## src/rtl/sm_pkg.sv

```systemverilog
// Shared definitions for the sign-magnitude operand sequencer.
//   state_e       : sequencer FSM states (capture A, capture B, add, present)
//   sm_max_mag    : largest magnitude representable in an n-bit sign-magnitude word
//   sm_norm_zero  : turns a negative zero (sign set, magnitude zero) into all zeros
// Helpers work on MAX_N-bit containers so they can serve any word width N < MAX_N.
package sm_pkg;

  typedef enum logic [1:0] {
    S_A   = 2'd0,
    S_B   = 2'd1,
    S_ADD = 2'd2,
    S_OUT = 2'd3
  } state_e;

  localparam int unsigned MAX_N = 32;

  function automatic int unsigned sm_max_mag(input int unsigned n);
    return (32'd1 << (n - 32'd1)) - 32'd1;
  endfunction

  // v holds an n-bit sign-magnitude word, zero-extended to MAX_N bits.
  function automatic logic [MAX_N-1:0] sm_norm_zero(input logic [MAX_N-1:0] v,
                                                    input int unsigned n);
    logic [MAX_N-1:0] mask;
    mask = MAX_N'(sm_max_mag(n));
    if ((v & mask) == {MAX_N{1'b0}}) begin
      return {MAX_N{1'b0}};
    end else begin
      return v;
    end
  endfunction

endpackage

```

## src/rtl/sm_operand_sequencer_tc_to_sm.sv

```systemverilog
// tc_to_sm: combinational two's-complement to sign-magnitude conversion.
// Ports:
//   x   in  N  two's-complement word
//   y   out N  sign-magnitude word (bit N-1 sign, N-2:0 magnitude)
//   sat out 1  x was the most negative value and was clamped to -(2^(N-1)-1)
module tc_to_sm
  import sm_pkg::*;
#(
  parameter int N = 4
) (
  input  logic [N-1:0] x,
  output logic [N-1:0] y,
  output logic         sat
);

  localparam logic [N-1:0] MOST_NEG = {1'b1, {(N-1){1'b0}}};

  // Low N-1 bits of -x only depend on the low N-1 bits of x.
  logic [N-2:0] neg_mag_s;
  assign neg_mag_s = (~x[N-2:0]) + (N-1)'(1);

  // Select pass-through, negate, or clamp.
  always_comb begin
    y   = x;
    sat = 1'b0;
    if (x[N-1] == 1'b0) begin
      y   = x;
      sat = 1'b0;
    end else if (x == MOST_NEG) begin
      y   = {1'b1, {(N-1){1'b1}}};
      sat = 1'b1;
    end else begin
      y   = {1'b1, neg_mag_s};
      sat = 1'b0;
    end
  end

endmodule

```

## src/rtl/sm_operand_sequencer.sv

```systemverilog
// sm_operand_sequencer: pairs a stream of two's-complement words into
// sign-magnitude operands for an external combinational sign_adder, then
// captures, normalises and flags the adder's sum.
// Ports:
//   clk, rst            clock, synchronous active-high reset
//   in_valid/in_ready   input handshake, in_data N-bit two's-complement word
//   op_a, op_b          registered sign-magnitude operands to the adder
//   sum_in              sign-magnitude sum returned by the adder
//   out_valid/out_ready result handshake
//   out_sum             normalised result (never negative zero)
//   out_ovf             same-sign magnitudes overflowed; out_sum is wrapped
//   out_sat             one of the inputs was clamped during conversion
// One result every 4 cycles at best: A, B, ADD, OUT.
module sm_operand_sequencer
  import sm_pkg::*;
#(
  parameter int N = 4
) (
  input  logic         clk,
  input  logic         rst,
  input  logic         in_valid,
  output logic         in_ready,
  input  logic [N-1:0] in_data,
  output logic [N-1:0] op_a,
  output logic [N-1:0] op_b,
  input  logic [N-1:0] sum_in,
  output logic         out_valid,
  input  logic         out_ready,
  output logic [N-1:0] out_sum,
  output logic         out_ovf,
  output logic         out_sat
);

  localparam logic [N-1:0] MAX_MAG = N'(sm_max_mag(32'(N)));

  state_e       state_r;
  state_e       state_nxt_s;
  logic [N-1:0] conv_s;
  logic         conv_sat_s;
  logic [N-1:0] op_a_r;
  logic [N-1:0] op_b_r;
  logic         sat_a_r;
  logic         sat_b_r;
  logic [N-1:0] out_sum_r;
  logic         out_ovf_r;
  logic         out_sat_r;
  logic         in_ready_r;
  logic         out_valid_r;
  logic [N-1:0] mag_sum_s;
  logic         ovf_s;
  logic [MAX_N-1:0] norm_wide_s;
  logic         unused_norm_s;

  tc_to_sm #(.N(N)) u_tc_to_sm (
    .x   (in_data),
    .y   (conv_s),
    .sat (conv_sat_s)
  );

  // Magnitude sum at N bits so the carry out of the N-1 bit magnitude is visible.
  assign mag_sum_s = {1'b0, op_a_r[N-2:0]} + {1'b0, op_b_r[N-2:0]};
  assign ovf_s     = (op_a_r[N-1] == op_b_r[N-1]) && (mag_sum_s > MAX_MAG);

  assign norm_wide_s   = sm_norm_zero(MAX_N'(sum_in), 32'(N));
  assign unused_norm_s = |norm_wide_s[MAX_N-1:N];

  // Next-state decode.
  always_comb begin
    state_nxt_s = state_r;
    case (state_r)
      S_A: begin
        if (in_valid) state_nxt_s = S_B;
        else          state_nxt_s = S_A;
      end
      S_B: begin
        if (in_valid) state_nxt_s = S_ADD;
        else          state_nxt_s = S_B;
      end
      S_ADD: state_nxt_s = S_OUT;
      S_OUT: begin
        if (out_ready) state_nxt_s = S_A;
        else           state_nxt_s = S_OUT;
      end
      default: state_nxt_s = S_A;
    endcase
  end

  // State register and Moore handshake flags, registered from the next state
  // so neither flag has a path from in_valid or out_ready.
  always_ff @(posedge clk) begin
    if (rst) begin
      state_r     <= S_A;
      in_ready_r  <= 1'b1;
      out_valid_r <= 1'b0;
    end else begin
      state_r     <= state_nxt_s;
      in_ready_r  <= (state_nxt_s == S_A) || (state_nxt_s == S_B);
      out_valid_r <= (state_nxt_s == S_OUT);
    end
  end

  // Operand capture; operands hold through ADD and OUT.
  always_ff @(posedge clk) begin
    if (rst) begin
      op_a_r  <= {N{1'b0}};
      op_b_r  <= {N{1'b0}};
      sat_a_r <= 1'b0;
      sat_b_r <= 1'b0;
    end else if (state_r == S_A && in_valid) begin
      op_a_r  <= conv_s;
      sat_a_r <= conv_sat_s;
    end else if (state_r == S_B && in_valid) begin
      op_b_r  <= conv_s;
      sat_b_r <= conv_sat_s;
    end
  end

  // Result capture at the end of the ADD cycle; held until the next ADD.
  always_ff @(posedge clk) begin
    if (rst) begin
      out_sum_r <= {N{1'b0}};
      out_ovf_r <= 1'b0;
      out_sat_r <= 1'b0;
    end else if (state_r == S_ADD) begin
      out_sum_r <= norm_wide_s[N-1:0];
      out_ovf_r <= ovf_s;
      out_sat_r <= sat_a_r | sat_b_r;
    end
  end

  assign in_ready  = in_ready_r;
  assign out_valid = out_valid_r;
  assign op_a      = op_a_r;
  assign op_b      = op_b_r;
  assign out_sum   = out_sum_r;
  assign out_ovf   = out_ovf_r;
  assign out_sat   = out_sat_r;

endmodule

```

## config.mk

```make
export PLATFORM = asap7
export DESIGN_NAME = sm_operand_sequencer
export DESIGN_NICKNAME = d
export VERILOG_FILES = /design/src/rtl/sm_pkg.sv /design/src/rtl/sm_operand_sequencer_tc_to_sm.sv /design/src/rtl/sm_operand_sequencer.sv
export SDC_FILE = /design/constraint.sdc
export NUM_CORES = 1
export LEC_CHECK = 0
export BUFFER_PORTS_ARGS = -buffer_cell BUFx4_ASAP7_75t_R
export CAP_MARGIN = 20
export CORE_ASPECT_RATIO = 1.5
export CORE_MARGIN = 3
export CORE_UTILIZATION = 41
export CORNER = TC
export DETAILED_ROUTE_END_ITERATION = 8
export MAX_ROUTING_LAYER = M5
export PLACE_DENSITY_LB_ADDON = 0.05
export SLEW_MARGIN = 20
export SYNTH_ARGS = -nofsm -noshare
export SYNTH_HDL_FRONTEND = slang
export SYNTH_HIERARCHICAL = 1
export SYNTH_MINIMUM_KEEP_SIZE = 0
export SYNTH_SLANG_ARGS = --single-unit
```

## constraint.sdc

```tcl
# times in ps, capacitances in fF
create_clock -name clk -period 388 [get_ports clk]
set_clock_uncertainty 10 [all_clocks]
set_input_delay 38.8 -clock clk [delete_from_list [all_inputs] [get_ports clk]]
set_output_delay 38.8 -clock clk [all_outputs]
set_load 1 [all_outputs]
```

### Yosys cells after proc, flatten, opt, wreduce, memory -nomap -nowiden

Index checks and enable logic that the tools add are counted.
Widths: inputs -> output; s select.

| cells by class | value |
|---|---|
| bitwise logic cells | 3 |
| multiplexer cells | 9 |
| equality and inequality tests | 7 |
| add/subtract/negate cells | 2 |
| $lt $le $gt $ge | 1 |
| reductions and logical operators | 8 |

Operator list:

| operator | count |
|---|---|
| $logic_not 32->1 | 1 |
| $mux 4 | 2 |
| $pmux 2 s4 | 1 |
| $eq 2x2->1 const B | 3 |
| $add 3x3->4 | 1 |
| $eq 2x1->1 const B | 2 |
| $eq 4x4->1 const B | 1 |
| $gt 4x3->1 const B | 1 |
| $logic_not 2->1 | 2 |
| $mux 2 | 2 |
| $add 3x1->3 const B | 1 |
| $logic_and 1x1->1 | 3 |
| $mux 1 | 3 |
| $mux 3 | 1 |
| $not 3->3 | 1 |
| $reduce_and 2->1 | 1 |
| $eq 1x1->1 | 1 |
| $logic_or 1x1->1 | 1 |
| $not 1->1 | 1 |
| $or 1x1->1 | 1 |

| storage, ports and cells | value |
|---|---|
| output and inout bits | 16 |
| flip-flop bits (word level) | 20 |
| word-level logic and storage cells | 40 |
| input bits | 12 |

### Longest topological paths before layout

Gate-level depths: netlist of run 1.

| logic depth | value |
|---|---|
| word-level depth | 4 |
| depth in mapped cells | 5 |
| gate-level depth less buffers | 5 |

### Hierarchy

The synthesis of run 1 kept the hierarchy.

By module, submodules not included:

| module | instances | area an instance (µm²) | cells each |
|---|---|---|---|
| sm_operand_sequencer | 1 | 13.020 | 97 |
| tc_to_sm | 1 | 1.079 | 13 |

### Least setup slack after synthesis of run 1

OpenSTA, ideal clock, no wires.

| timing path | value |
|---|---|
| path type | register to register |
| start | reg state_r[0] |
| end | reg op_b_r[0], in the netlist op_b[0] |
| stages on the path, launching flop included | 4 |
| required time | 357.8 ps |
| data arrival time | 164.0 ps |
| slack | 193.8 ps |
| clock period less this slack | 194.2 ps |
| buffers on the path | 1 |
| setup time | 20.2 ps |
| cells stage by stage | DFFHQNx1 > BUFx3 > NOR2x1 > OA211x2 |

| between the ends | value |
|---|---|
| cells in the longest elaborated chain, start to end | 4 |
| elaborated cells between the ends (all ways) | 6 |
| those cells by class | eq/ne (1); bitwise (1); reduce/logical (4) |

RTL lines:

| item | RTL line | RTL |
|---|---|---|
| from (decl) | sm_operand_sequencer.sv:36 | `state_e state_r;` |
| from (signal assigned) | sm_operand_sequencer.sv:96 | `state_r <= state_nxt_s;` |
| $logic_not 2->1 | sm_operand_sequencer.sv:109 | `end else if (state_r == S_A && in_valid) begin` |
| $logic_and 1x1->1 | sm_operand_sequencer.sv:109 |  |
| $not 1->1 (no source line) | -- |  |
| $reduce_and 2->1 (no source line) * | -- |  |
| to (signal assigned) | sm_operand_sequencer.sv:106 | `op_b_r <= {N{1'b0}};` |
| to (signal assigned) | sm_operand_sequencer.sv:113 | `op_b_r <= conv_s;` |
| to (decl) | sm_operand_sequencer.sv:41 | `logic [N-1:0] op_b_r;` |

Every way passes the cells marked *; elsewhere a longest branch is shown, timed or not.
A chain may end at the register's enable or synchronous reset.

### Final worst setup path of run 1

| timing path | value |
|---|---|
| start | reg state_r[1] |
| end | reg op_b_r[0], in the netlist op_b[0] |

The elaborated chain is that of the path after synthesis.

==> results of run 1 <==
flip-flops by register name, indices dropped and copies added (netlist names):
register	count
in_ready	1
op_a	4
op_b	4
out_ovf	1
out_sat	1
out_sum	4
out_valid	1
sat_a_r	1
sat_b_r	1
state_r	2
routing by layer:
metal  vias to the layer above  track usage  part of all wire
M1                         415            -                 -
M2                         492       0.0477              0.35
M3                          36       0.0575              0.50
M4                          17       0.0176             0.092
M5                           0       0.0107             0.044
M6                           0            -                 0
M7                           -            -                 0
power groups by stage:
| stage | combinational [W] | clock, W | sequential (W) |
|---|---|---|---|
| floorplan | 0.0000268 | 0 | 0.0000765 |
| global placement | 0.0000357 | 0 | 0.0000791 |
| detailed placement | 0.0000360 | 0 | 0.0000793 |
| CTS | 0.0000362 | 0.0000261 | 0.0000766 |
| global route | 0.0000378 | 0.0000281 | 0.0000771 |
| finish | 0.0000353 | 0.0000257 | 0.0000765 |
stage by stage:
| step | hold WS [ps] | area (um2) | total power, W | std cells | setup slack (ps) |
|---|---|---|---|---|---|
| 2_1_floorplan | 54.9 | 14.1 | 0.000103 | 110 | 194 |
| 3_3_place_gp | 65.7 | 17.6 | 0.000115 | 181 | 155 |
| 3_5_place_dp | 65.8 | 17.6 | 0.000115 | 181 | 151 |
| 4_1_cts | 23.8 | 17.8 | 0.000139 | 184 | 149 |
| 5_1_grt | 21.4 | 17.8 | 0.000143 | 184 | 139 |
| 6_report | 24.2 | 17.8 | 0.000138 | 184 | 149 |
worst max path at each step:
stage,endpoint
5_1_grt,out_sat
4_1_cts,out_sat
3_3_place_gp,out_sat
2_1_floorplan,op_b[0]
6_report,op_b[0]
3_5_place_dp,out_sat
layout make-up:
cell class,instances,share of cell area
clock buffers,3,0.0123
inverters,26,0.0687
multi-input cells,58,0.355
flip-flops and latches,20,0.327
well taps,50,0.0818
repair buffers,27,0.155
cell families (layout without fill, tap and decap cells):
kind of cell              Yosys count  after routing  synth area share
buffers and inverters              32             56             0.138
AOI/OAI and AO/OA                  29             29             0.234
and+or+nand+nor                    27             27             0.192
DFF                                20             20             0.414
xor gates and xnor gates            2              2            0.0228
worst register-to-register path, delay by kind of cell, from the launching register on:
family | cells | stage delay (ps)
compound gates | 1 | 47
flops | 1 | 103
simple gates | 2 | 78
cell usage in the layout, fill, tap and decap left out:
cell,synthesis,layout
AND2x2,1,1
AND3x1,1,1
AND4x2,1,1
AND5x1,1,1
AO21x1,2,2
AO21x2,1,1
AO22x1,1,1
AOI21x1,2,2
BUFx2,3,3
BUFx4,0,27
DFFHQNx1,20,20
INVx1,23,23
INVx2,2,2
INVx5,1,1
NAND2x1,7,7
NAND2x2,1,1
NAND3x2,1,1
NOR2x1,2,2
OA211x2,18,18
OA21x2,4,4
OAI22x1,1,1
OR3x1,10,10
OR4x1,2,2
XNOR2x2,2,2
==> run metrics, run 1 <==
Worst-Margin Slew=121 ps; register area share after synthesis=0.414; ys async rst share=0; hold-critical path depth=2; outcome=finished clean; Antenna Cells=0; I/O Buffers=27; r2r startpoint=state_r[1]; switching power share of the total=0.286; Logic pwr share=0.257; Detail Route Antenna Nets=0; via count=960; startpoint types=flop; Fmax achieved=4190 MHz; peak supply drop=2.42 mV; final core utilization=0.555; most frequent cells after synthesis=INVx1 (23), DFFHQNx1 (20), OA211x2 (18); Synth top area share=0.414; Main synth FF type=DFFHQNx1; 1st-pass router iterations=3; Starting Density=0.440; final critical-path share of the clock period=0.616; final setup fails=0; CP max FO=10; Yosys Warn Count=33; Hold Path End=op_a[3]; worst path cell trace=NAND2x2 -> NOR2x1 -> OA211x2; Slew HR=0.622; CP arrival=273 ps; Synth area leader=DFFHQNx1; number of cells on the critical path=3; global route overflow=0; Die Ht=13.2 um; core area=32.1 um2; Clock Power Share=0.187; TNS Setup=0 ps; Setup crit end kind=flop; Flop pwr share=0.557; Vias/cell=5.22; largest net degree at the start of global routing=22; class of the most critical setup path=reg2reg; CTS root buf=BUFx2; Inserted Clock Buffers=3; share of cells above drive strength 1=0.463; clock slew at reported path FFs=32 ps; fillcell total=202; DP HPWL=270 um; Worst R2R Path Depth=3; M4 wire len=29 um; std cell rows=25; CP Buf/Inv Count=0; Die Area=142 um2; Leakage=16.1 nW; CTS Sinks=20; slowest stage cell, crit path=DFFHQNx1; Total Wirelength=315 um; DRC=0; CTS tree=done; vias in the first global route=943; GP Congestion=0.505; Internal=0.0000982 W; DR WL M3=159 um; nets@finish=148; Slew Viols, Final=0; crit-path leading delay family=flip-flops; worst hold path class=in2reg; Pwr Density=7720 nW/um2; CP peak stage delay=103 ps; Hold Crit Start=in_data[3]; Clock Path Buffers=2; later-pin clock latency in the skew report=45 ps; Fin. Hold Viols=0; area of the multi-input gates=6.33 um2; unrepaired setup endpoints after global routing=false; cts hold-fix bufs=0; count leader, synth=INVx1; post-CTS sizing=0; worst setup path start=state_r[1]; cell count after synthesis=110; H-tree level count=1; 1st-iter DRT viols=5; FF-to-FF End=op_b[0]; Sequential cell area=5.83 um2; Synth area leaders=DFFHQNx1 (41%), OA211x2 (15%), INVx1 (7.1%); r2r setup slk=149 ps; Max Cap Viol=0; Post CTS Setup Buffer Count=0; post-synth cell types=26; Area Overhead vs Synth=26.4%; # IOs=28; Post-Syn Nets=122; M2 wire length=111 um; WL/cell=1.71 um; width of the die=10.8 um; cell area after synthesis=14.1 um2; FF+latch count, synth=20; minimum clock period=239 ps; Crit path required time=422 ps; first-pass GRT wire length=487 um; Mean Syn Cell Area=0.128 um2; GRT Overall Usage=0.0357; Sw Pwr=0.0000393 W
Note: power is estimated with default switching activity, not from simulation.
==> run 2: changes to the inputs <==
==> constraint.sdc (replaced) <==
# times in ps, capacitances in fF
create_clock -name clk -period 222 [get_ports clk]
set_clock_uncertainty 10 [all_clocks]
set_input_delay 22.2 -clock clk [delete_from_list [all_inputs] [get_ports clk]]
set_output_delay 22.2 -clock clk [all_outputs]
set_load 1 [all_outputs]
==> run 2 against run 1 <==
  * Global-route usage is essentially flat
  * Utilization is 1.7 points higher
  * Die area stayed put
  * Non-clock buffer count rose by 5
  * Sequential cell count unchanged
  * Maximum frequency up 15%
  * Clock-buffer cell count is 1 higher
==> run metrics, run 2 (synthesized netlist as in run 1, its figures left out) <==
crit-path leading delay family=flip-flops; worst hold path class=in2reg; core area=32.1 um2 (unchanged); Die Area=142 um2 (unchanged); Post CTS Setup Buffer Count=0 (unchanged); final setup margin=15.0 ps (-134 ps); WL/cell=1.64 um (-4.4%); nets@finish=153 (+3.4%); CTS Sinks=20 (unchanged); via count=995 (+3.6%); first-pass GRT wire length=493 um (+1.2%); 1st-iter DRT viols=12 (+7); global route overflow=0 (unchanged); commonest non-fill, non-tap cell in the layout=BUFx4; Leakage=16.9 nW (+4.7%); DR WL M3=155 um (-2.5%); Crit path required time=249 ps (-174 ps); TNS Setup=0 ps (unchanged); total power=0.000254 W (+85%); CP max FO=8 (-2); Starting Density=0.440 (unchanged); Fmax achieved=4830 MHz (+15%); Clock Path Buffers=2 (unchanged); largest net degree at the start of global routing=12 (-45%); Place WS=15.2 ps (-136 ps); CP arrival=234 ps (-40 ps); post-CTS sizing=0 (unchanged); class of the most critical setup path=reg2reg; # IOs=28 (unchanged); I/O Buffers=27 (unchanged); FF-to-FF End=in_ready; Cell Count, Final, Fillers Out=190 (+3.3%); Slew HR=0.812 (+0.191); worst path cell trace=BUFx3 -> INVx5 -> OA211x2 -> AOI21x1; CTS root buf=BUFx2; Total Wirelength=311 um (-1.3%); M2 wire length=112 um (+0.90%); H-tree level count=1 (unchanged); Vias/cell=5.24 (+0.37%); number of cells on the critical path=4 (+1); DRC=0 (unchanged); vias in the first global route=981 (+4.0%); Worst R2R Path Depth=4 (+1); DP HPWL=268 um (-1.1%); CTS tree=done; Detail Route Antenna Nets=0 (unchanged); Hold Path End=op_a[3]; share of cells above drive strength 1=0.486 (+0.0230); Die Ht=13.2 um (unchanged); Placed Instances=186 (+2.8%); std cell rows=25 (unchanged); later-pin clock latency in the skew report=47 ps (+3 ps); Antenna Cells=0 (unchanged); outcome=finished clean; peak supply drop=4.56 mV (+88%); GP Congestion=0.501 (-0.81%); CP peak stage delay=80 ps (-22 ps); minimum clock period=207 ps (-31.9 ps); Slew Viols, Final=0 (unchanged); clock slew at reported path FFs=35 ps (+3 ps); Inserted Clock Buffers=3 (unchanged); slowest stage cell, crit path=DFFHQNx1; hold-critical path depth=2 (unchanged); r2r startpoint=state_r[1]; width of the die=10.8 um (unchanged); Worst-Margin Slew=60.1 ps (-61.0 ps); final setup fails=0 (unchanged); Fin. Hold Viols=0 (unchanged); Max Cap Viol=0 (unchanged); cts hold-fix bufs=0 (unchanged); Pwr Density=13800 nW/um2 (+79%); M4 wire len=30 um (+3.4%); GRT Overall Usage=0.0356 (-0.000130); startpoint types=flop; Hold Crit Start=in_data[3]; Setup crit end kind=flop; Area Overhead vs Synth=30.3%; 1st-pass router iterations=3 (unchanged); commonest cells after routing, fill and taps aside=BUFx4 (27), INVx1 (23), DFFHQNx1 (20); CP Buf/Inv Count=2 (+2); r2r setup slk=15 ps (-134 ps); unrepaired setup endpoints after global routing=false; final critical-path share of the clock period=0.932 (+0.317)
run 2: changes by cell type in the layout (fill, tap and decap cells not counted), sizes merged:
cell,before,now
BUF,30,36
run 2: cell type report:
type,instances,area (um2)
fillers,184,13.7
well taps,50,1.46
clock buffers,4,0.335
multi-input cells,58,6.33
inverters,26,1.22
repair buffers,32,3.19
flip-flops and latches,20,5.83
run 2: layer usage:
metal / share of wire / track usage / vias to the layer above
M5: 0.039 / 0.00991 / 0
M1: - / - / 426
M7: 0 / - / -
M4: 0.096 / 0.0176 / 18
M3: 0.50 / 0.0565 / 35
M6: 0 / - / 0
M2: 0.36 / 0.0492 / 516
run 2: worst max path at each step:
stage                     from       end
finish              state_r[1]  in_ready
global route        state_r[1]  in_ready
CTS                 state_r[1]  in_ready
detailed placement  state_r[1]  in_ready
global placement    state_r[1]  in_ready
floorplan           state_r[0]   op_b[0]
run 2: worst register-to-register path, delay by kind of cell (launching register included):
family | cells | stage delay (ps)
flip-flops | 1 | 80
buffers and inverters | 2 | 49
AO/OA/AOI/OAI | 2 | 57
run 2: report_power, final:
| part | internal (W) | switching, W |
|---|---|---|
| clock network | 0.0000222 | 0.0000331 |
| logic | 0.0000389 | 0.0000306 |
| registers | 0.000121 | 0.00000800 |
| total | 0.000182 | 0.0000717 |
run 2: metrics by stage:
| step | instance area [um2] | hold slack, ps | utilization |
|---|---|---|---|
| after global placement | 18.0 | 61.4 | 0.562 |
| after floorplan | 14.1 | 38.3 | - |
| final | 18.4 | 4.47 | 0.573 |
| after CTS | 18.4 | 3.91 | 0.573 |
| after global routing | 18.4 | 2.58 | 0.573 |
| after detailed placement | 18.0 | 61.4 | 0.562 |
==> run 3: changes to the inputs <==
--- a/config.mk
+++ b/config.mk
@@ -13,7 +13,7 @@
 export CORNER = TC
 export DETAILED_ROUTE_END_ITERATION = 8
 export MAX_ROUTING_LAYER = M5
-export PLACE_DENSITY_LB_ADDON = 0.05
+export PLACE_DENSITY = 0.72
 export SLEW_MARGIN = 20
 export SYNTH_ARGS = -nofsm -noshare
 export SYNTH_HDL_FRONTEND = slang
==> run 3 against run 2 <==
  * Total power up 0.31%
  * Sequential power about the same
  * Setup slack improved by 9.7 ps
  * Sequential share of layout area is 0.051 points higher
  * Clock-buffer cell count did not move
  * Via count grew 4.6%
  * Maximum frequency up 4.9%
  * Design area shrank 0.16%
  * Critical path type unchanged
  * Critical endpoint is now op_a[2]
  * Largest cell class unchanged
==> run metrics, run 3 (synthesized netlist as in run 1, its figures left out) <==
outcome=finished clean; slowest stage cell, crit path=DFFHQNx1; Die Ht=13.2 um (unchanged); Vias/cell=5.51 (+5.2%); Starting Density=0.440 (unchanged); 1st-pass router iterations=3 (unchanged); Antenna Cells=0 (unchanged); startpoint types=flop; Crit path required time=258 ps (+9 ps); Fmax achieved=5070 MHz (+4.9%); FF-to-FF End=op_a[2]; Die Area=142 um2 (unchanged); share of cells above drive strength 1=0.482 (-0.00370); r2r startpoint=state_r[0]; Pwr Density=13900 nW/um2 (+0.47%); CTS Sinks=20 (unchanged); CP peak stage delay=72 ps (-8 ps); later-pin clock latency in the skew report=47 ps (about the same); worst path cell trace=BUFx6f -> NAND3x2 -> NAND2x1 -> OA211x2; Total Wirelength=318 um (+2.3%); GP Congestion=0.482 (-3.8%); class of the most critical setup path=reg2reg; final setup fails=0 (unchanged); Hold Slack=5.12 ps (+0.659 ps); H-tree level count=1 (unchanged); CTS tree=done; peak supply drop=4.17 mV (-8.5%); nets@finish=152 (-0.65%); CP Buf/Inv Count=1 (-1); hold-critical path depth=2 (unchanged); minimum clock period=197 ps (-9.68 ps); std cell rows=25 (unchanged); Leakage=17.0 nW (+0.40%); DRC=0 (unchanged); Max Cap Viol=0 (unchanged); worst hold path class=in2reg; cts hold-fix bufs=0 (unchanged); Hold Crit Start=in_data[3]; Slew HR=0.764 (-0.0482); core area=32.1 um2 (unchanged); final setup margin=24.7 ps (+9.68 ps); Place WS=27.0 ps (+11.8 ps); crit-path leading delay family=flip-flops; fillcell total=189 (+2.7%); via count=1041 (+4.6%); Worst R2R Path Depth=4 (unchanged); clock slew at reported path FFs=35 ps (about the same); width of the die=10.8 um (unchanged); # IOs=28 (unchanged); area of the multi-input gates=6.33 um2 (unchanged); Worst-Margin Slew=75.5 ps (+15.4 ps); Clock Path Buffers=2 (unchanged); WL/cell=1.68 um (+2.8%); Fin. Hold Viols=0 (unchanged); commonest non-fill, non-tap cell in the layout=BUFx4; Slew Viols, Final=0 (unchanged); CP max FO=10 (+2); Area Overhead vs Synth=30.1%; Setup crit end kind=flop; 1st-iter DRT viols=12 (unchanged); first-pass GRT wire length=493 um (unchanged); TNS Setup=0 ps (unchanged); final critical-path share of the clock period=0.889 (-0.0436); number of cells on the critical path=4 (unchanged); Post CTS Setup Buffer Count=0 (unchanged); vias in the first global route=1026 (+4.6%); Sequential cell area=5.83 um2 (unchanged); Detail Route Antenna Nets=0 (unchanged); CTS root buf=BUFx2; GRT Overall Usage=0.0354 (-0.000190); Inserted Clock Buffers=3 (unchanged); I/O Buffers=27 (unchanged); largest net degree at the start of global routing=13 (+1); CP arrival=233 ps (about the same); global route overflow=0 (unchanged); Hold Path End=op_a[3]; r2r setup slk=25 ps (+10 ps); post-CTS sizing=0 (unchanged); commonest cells after routing, fill and taps aside=BUFx4 (27), INVx1 (23), DFFHQNx1 (20); unrepaired setup endpoints after global routing=false; DP HPWL=270 um (+1.0%)
## run 3: cell count changes in the layout (fill, tap and decap cells not counted), sizes merged
cell  delta
BUF      -1
## run 3: worst max path at each step
| stage | from | end | slack (ps) |
|---|---|---|---|
| final | state_r[0] | op_a[2] | 25 |
| after global routing | state_r[0] | op_a[3] | 19 |
| after CTS | op_a[1] | op_a[1] | 25 |
| after detailed placement | state_r[1] | in_ready | 27 |
| after global placement | state_r[1] | in_ready | 28 |
| after floorplan | state_r[0] | op_b[0] | 28 |
## run 3: final cells by class
| class | count | area share |
|---|---|---|
| clock buffers | 4 | 0.0183 |
| inverters | 26 | 0.0668 |
| multi-input cells | 58 | 0.345 |
| flip-flops and latches | 20 | 0.318 |
| well taps | 50 | 0.0795 |
| repair buffers | 31 | 0.172 |
## run 3: through the flow
stage	instances	power, W	area [um2]	utilization
2_1_floorplan	110	0.000181	14.1	-
3_3_place_gp	185	0.000204	18.0	0.561
3_5_place_dp	185	0.000205	18.0	0.561
4_1_cts	189	0.000257	18.3	0.572
5_1_grt	189	0.000263	18.3	0.572
6_report	189	0.000255	18.3	0.572
## run 3: power breakdown
part | switching [W] | total, W | internal (W)
clock | 0.0000334 | 0.0000556 | 0.0000222
combinational | 0.0000308 | 0.0000699 | 0.0000391
sequential | 0.00000819 | 0.000130 | 0.000121
## run 3: per-layer routing
metal	track usage	vias to the layer above	routed length [um]
M7	-	-	0
M6	-	0	0
M5	0.0182	0	19
M4	0.0136	15	35
M3	0.0550	45	156
M2	0.0462	557	106
M1	-	424	-
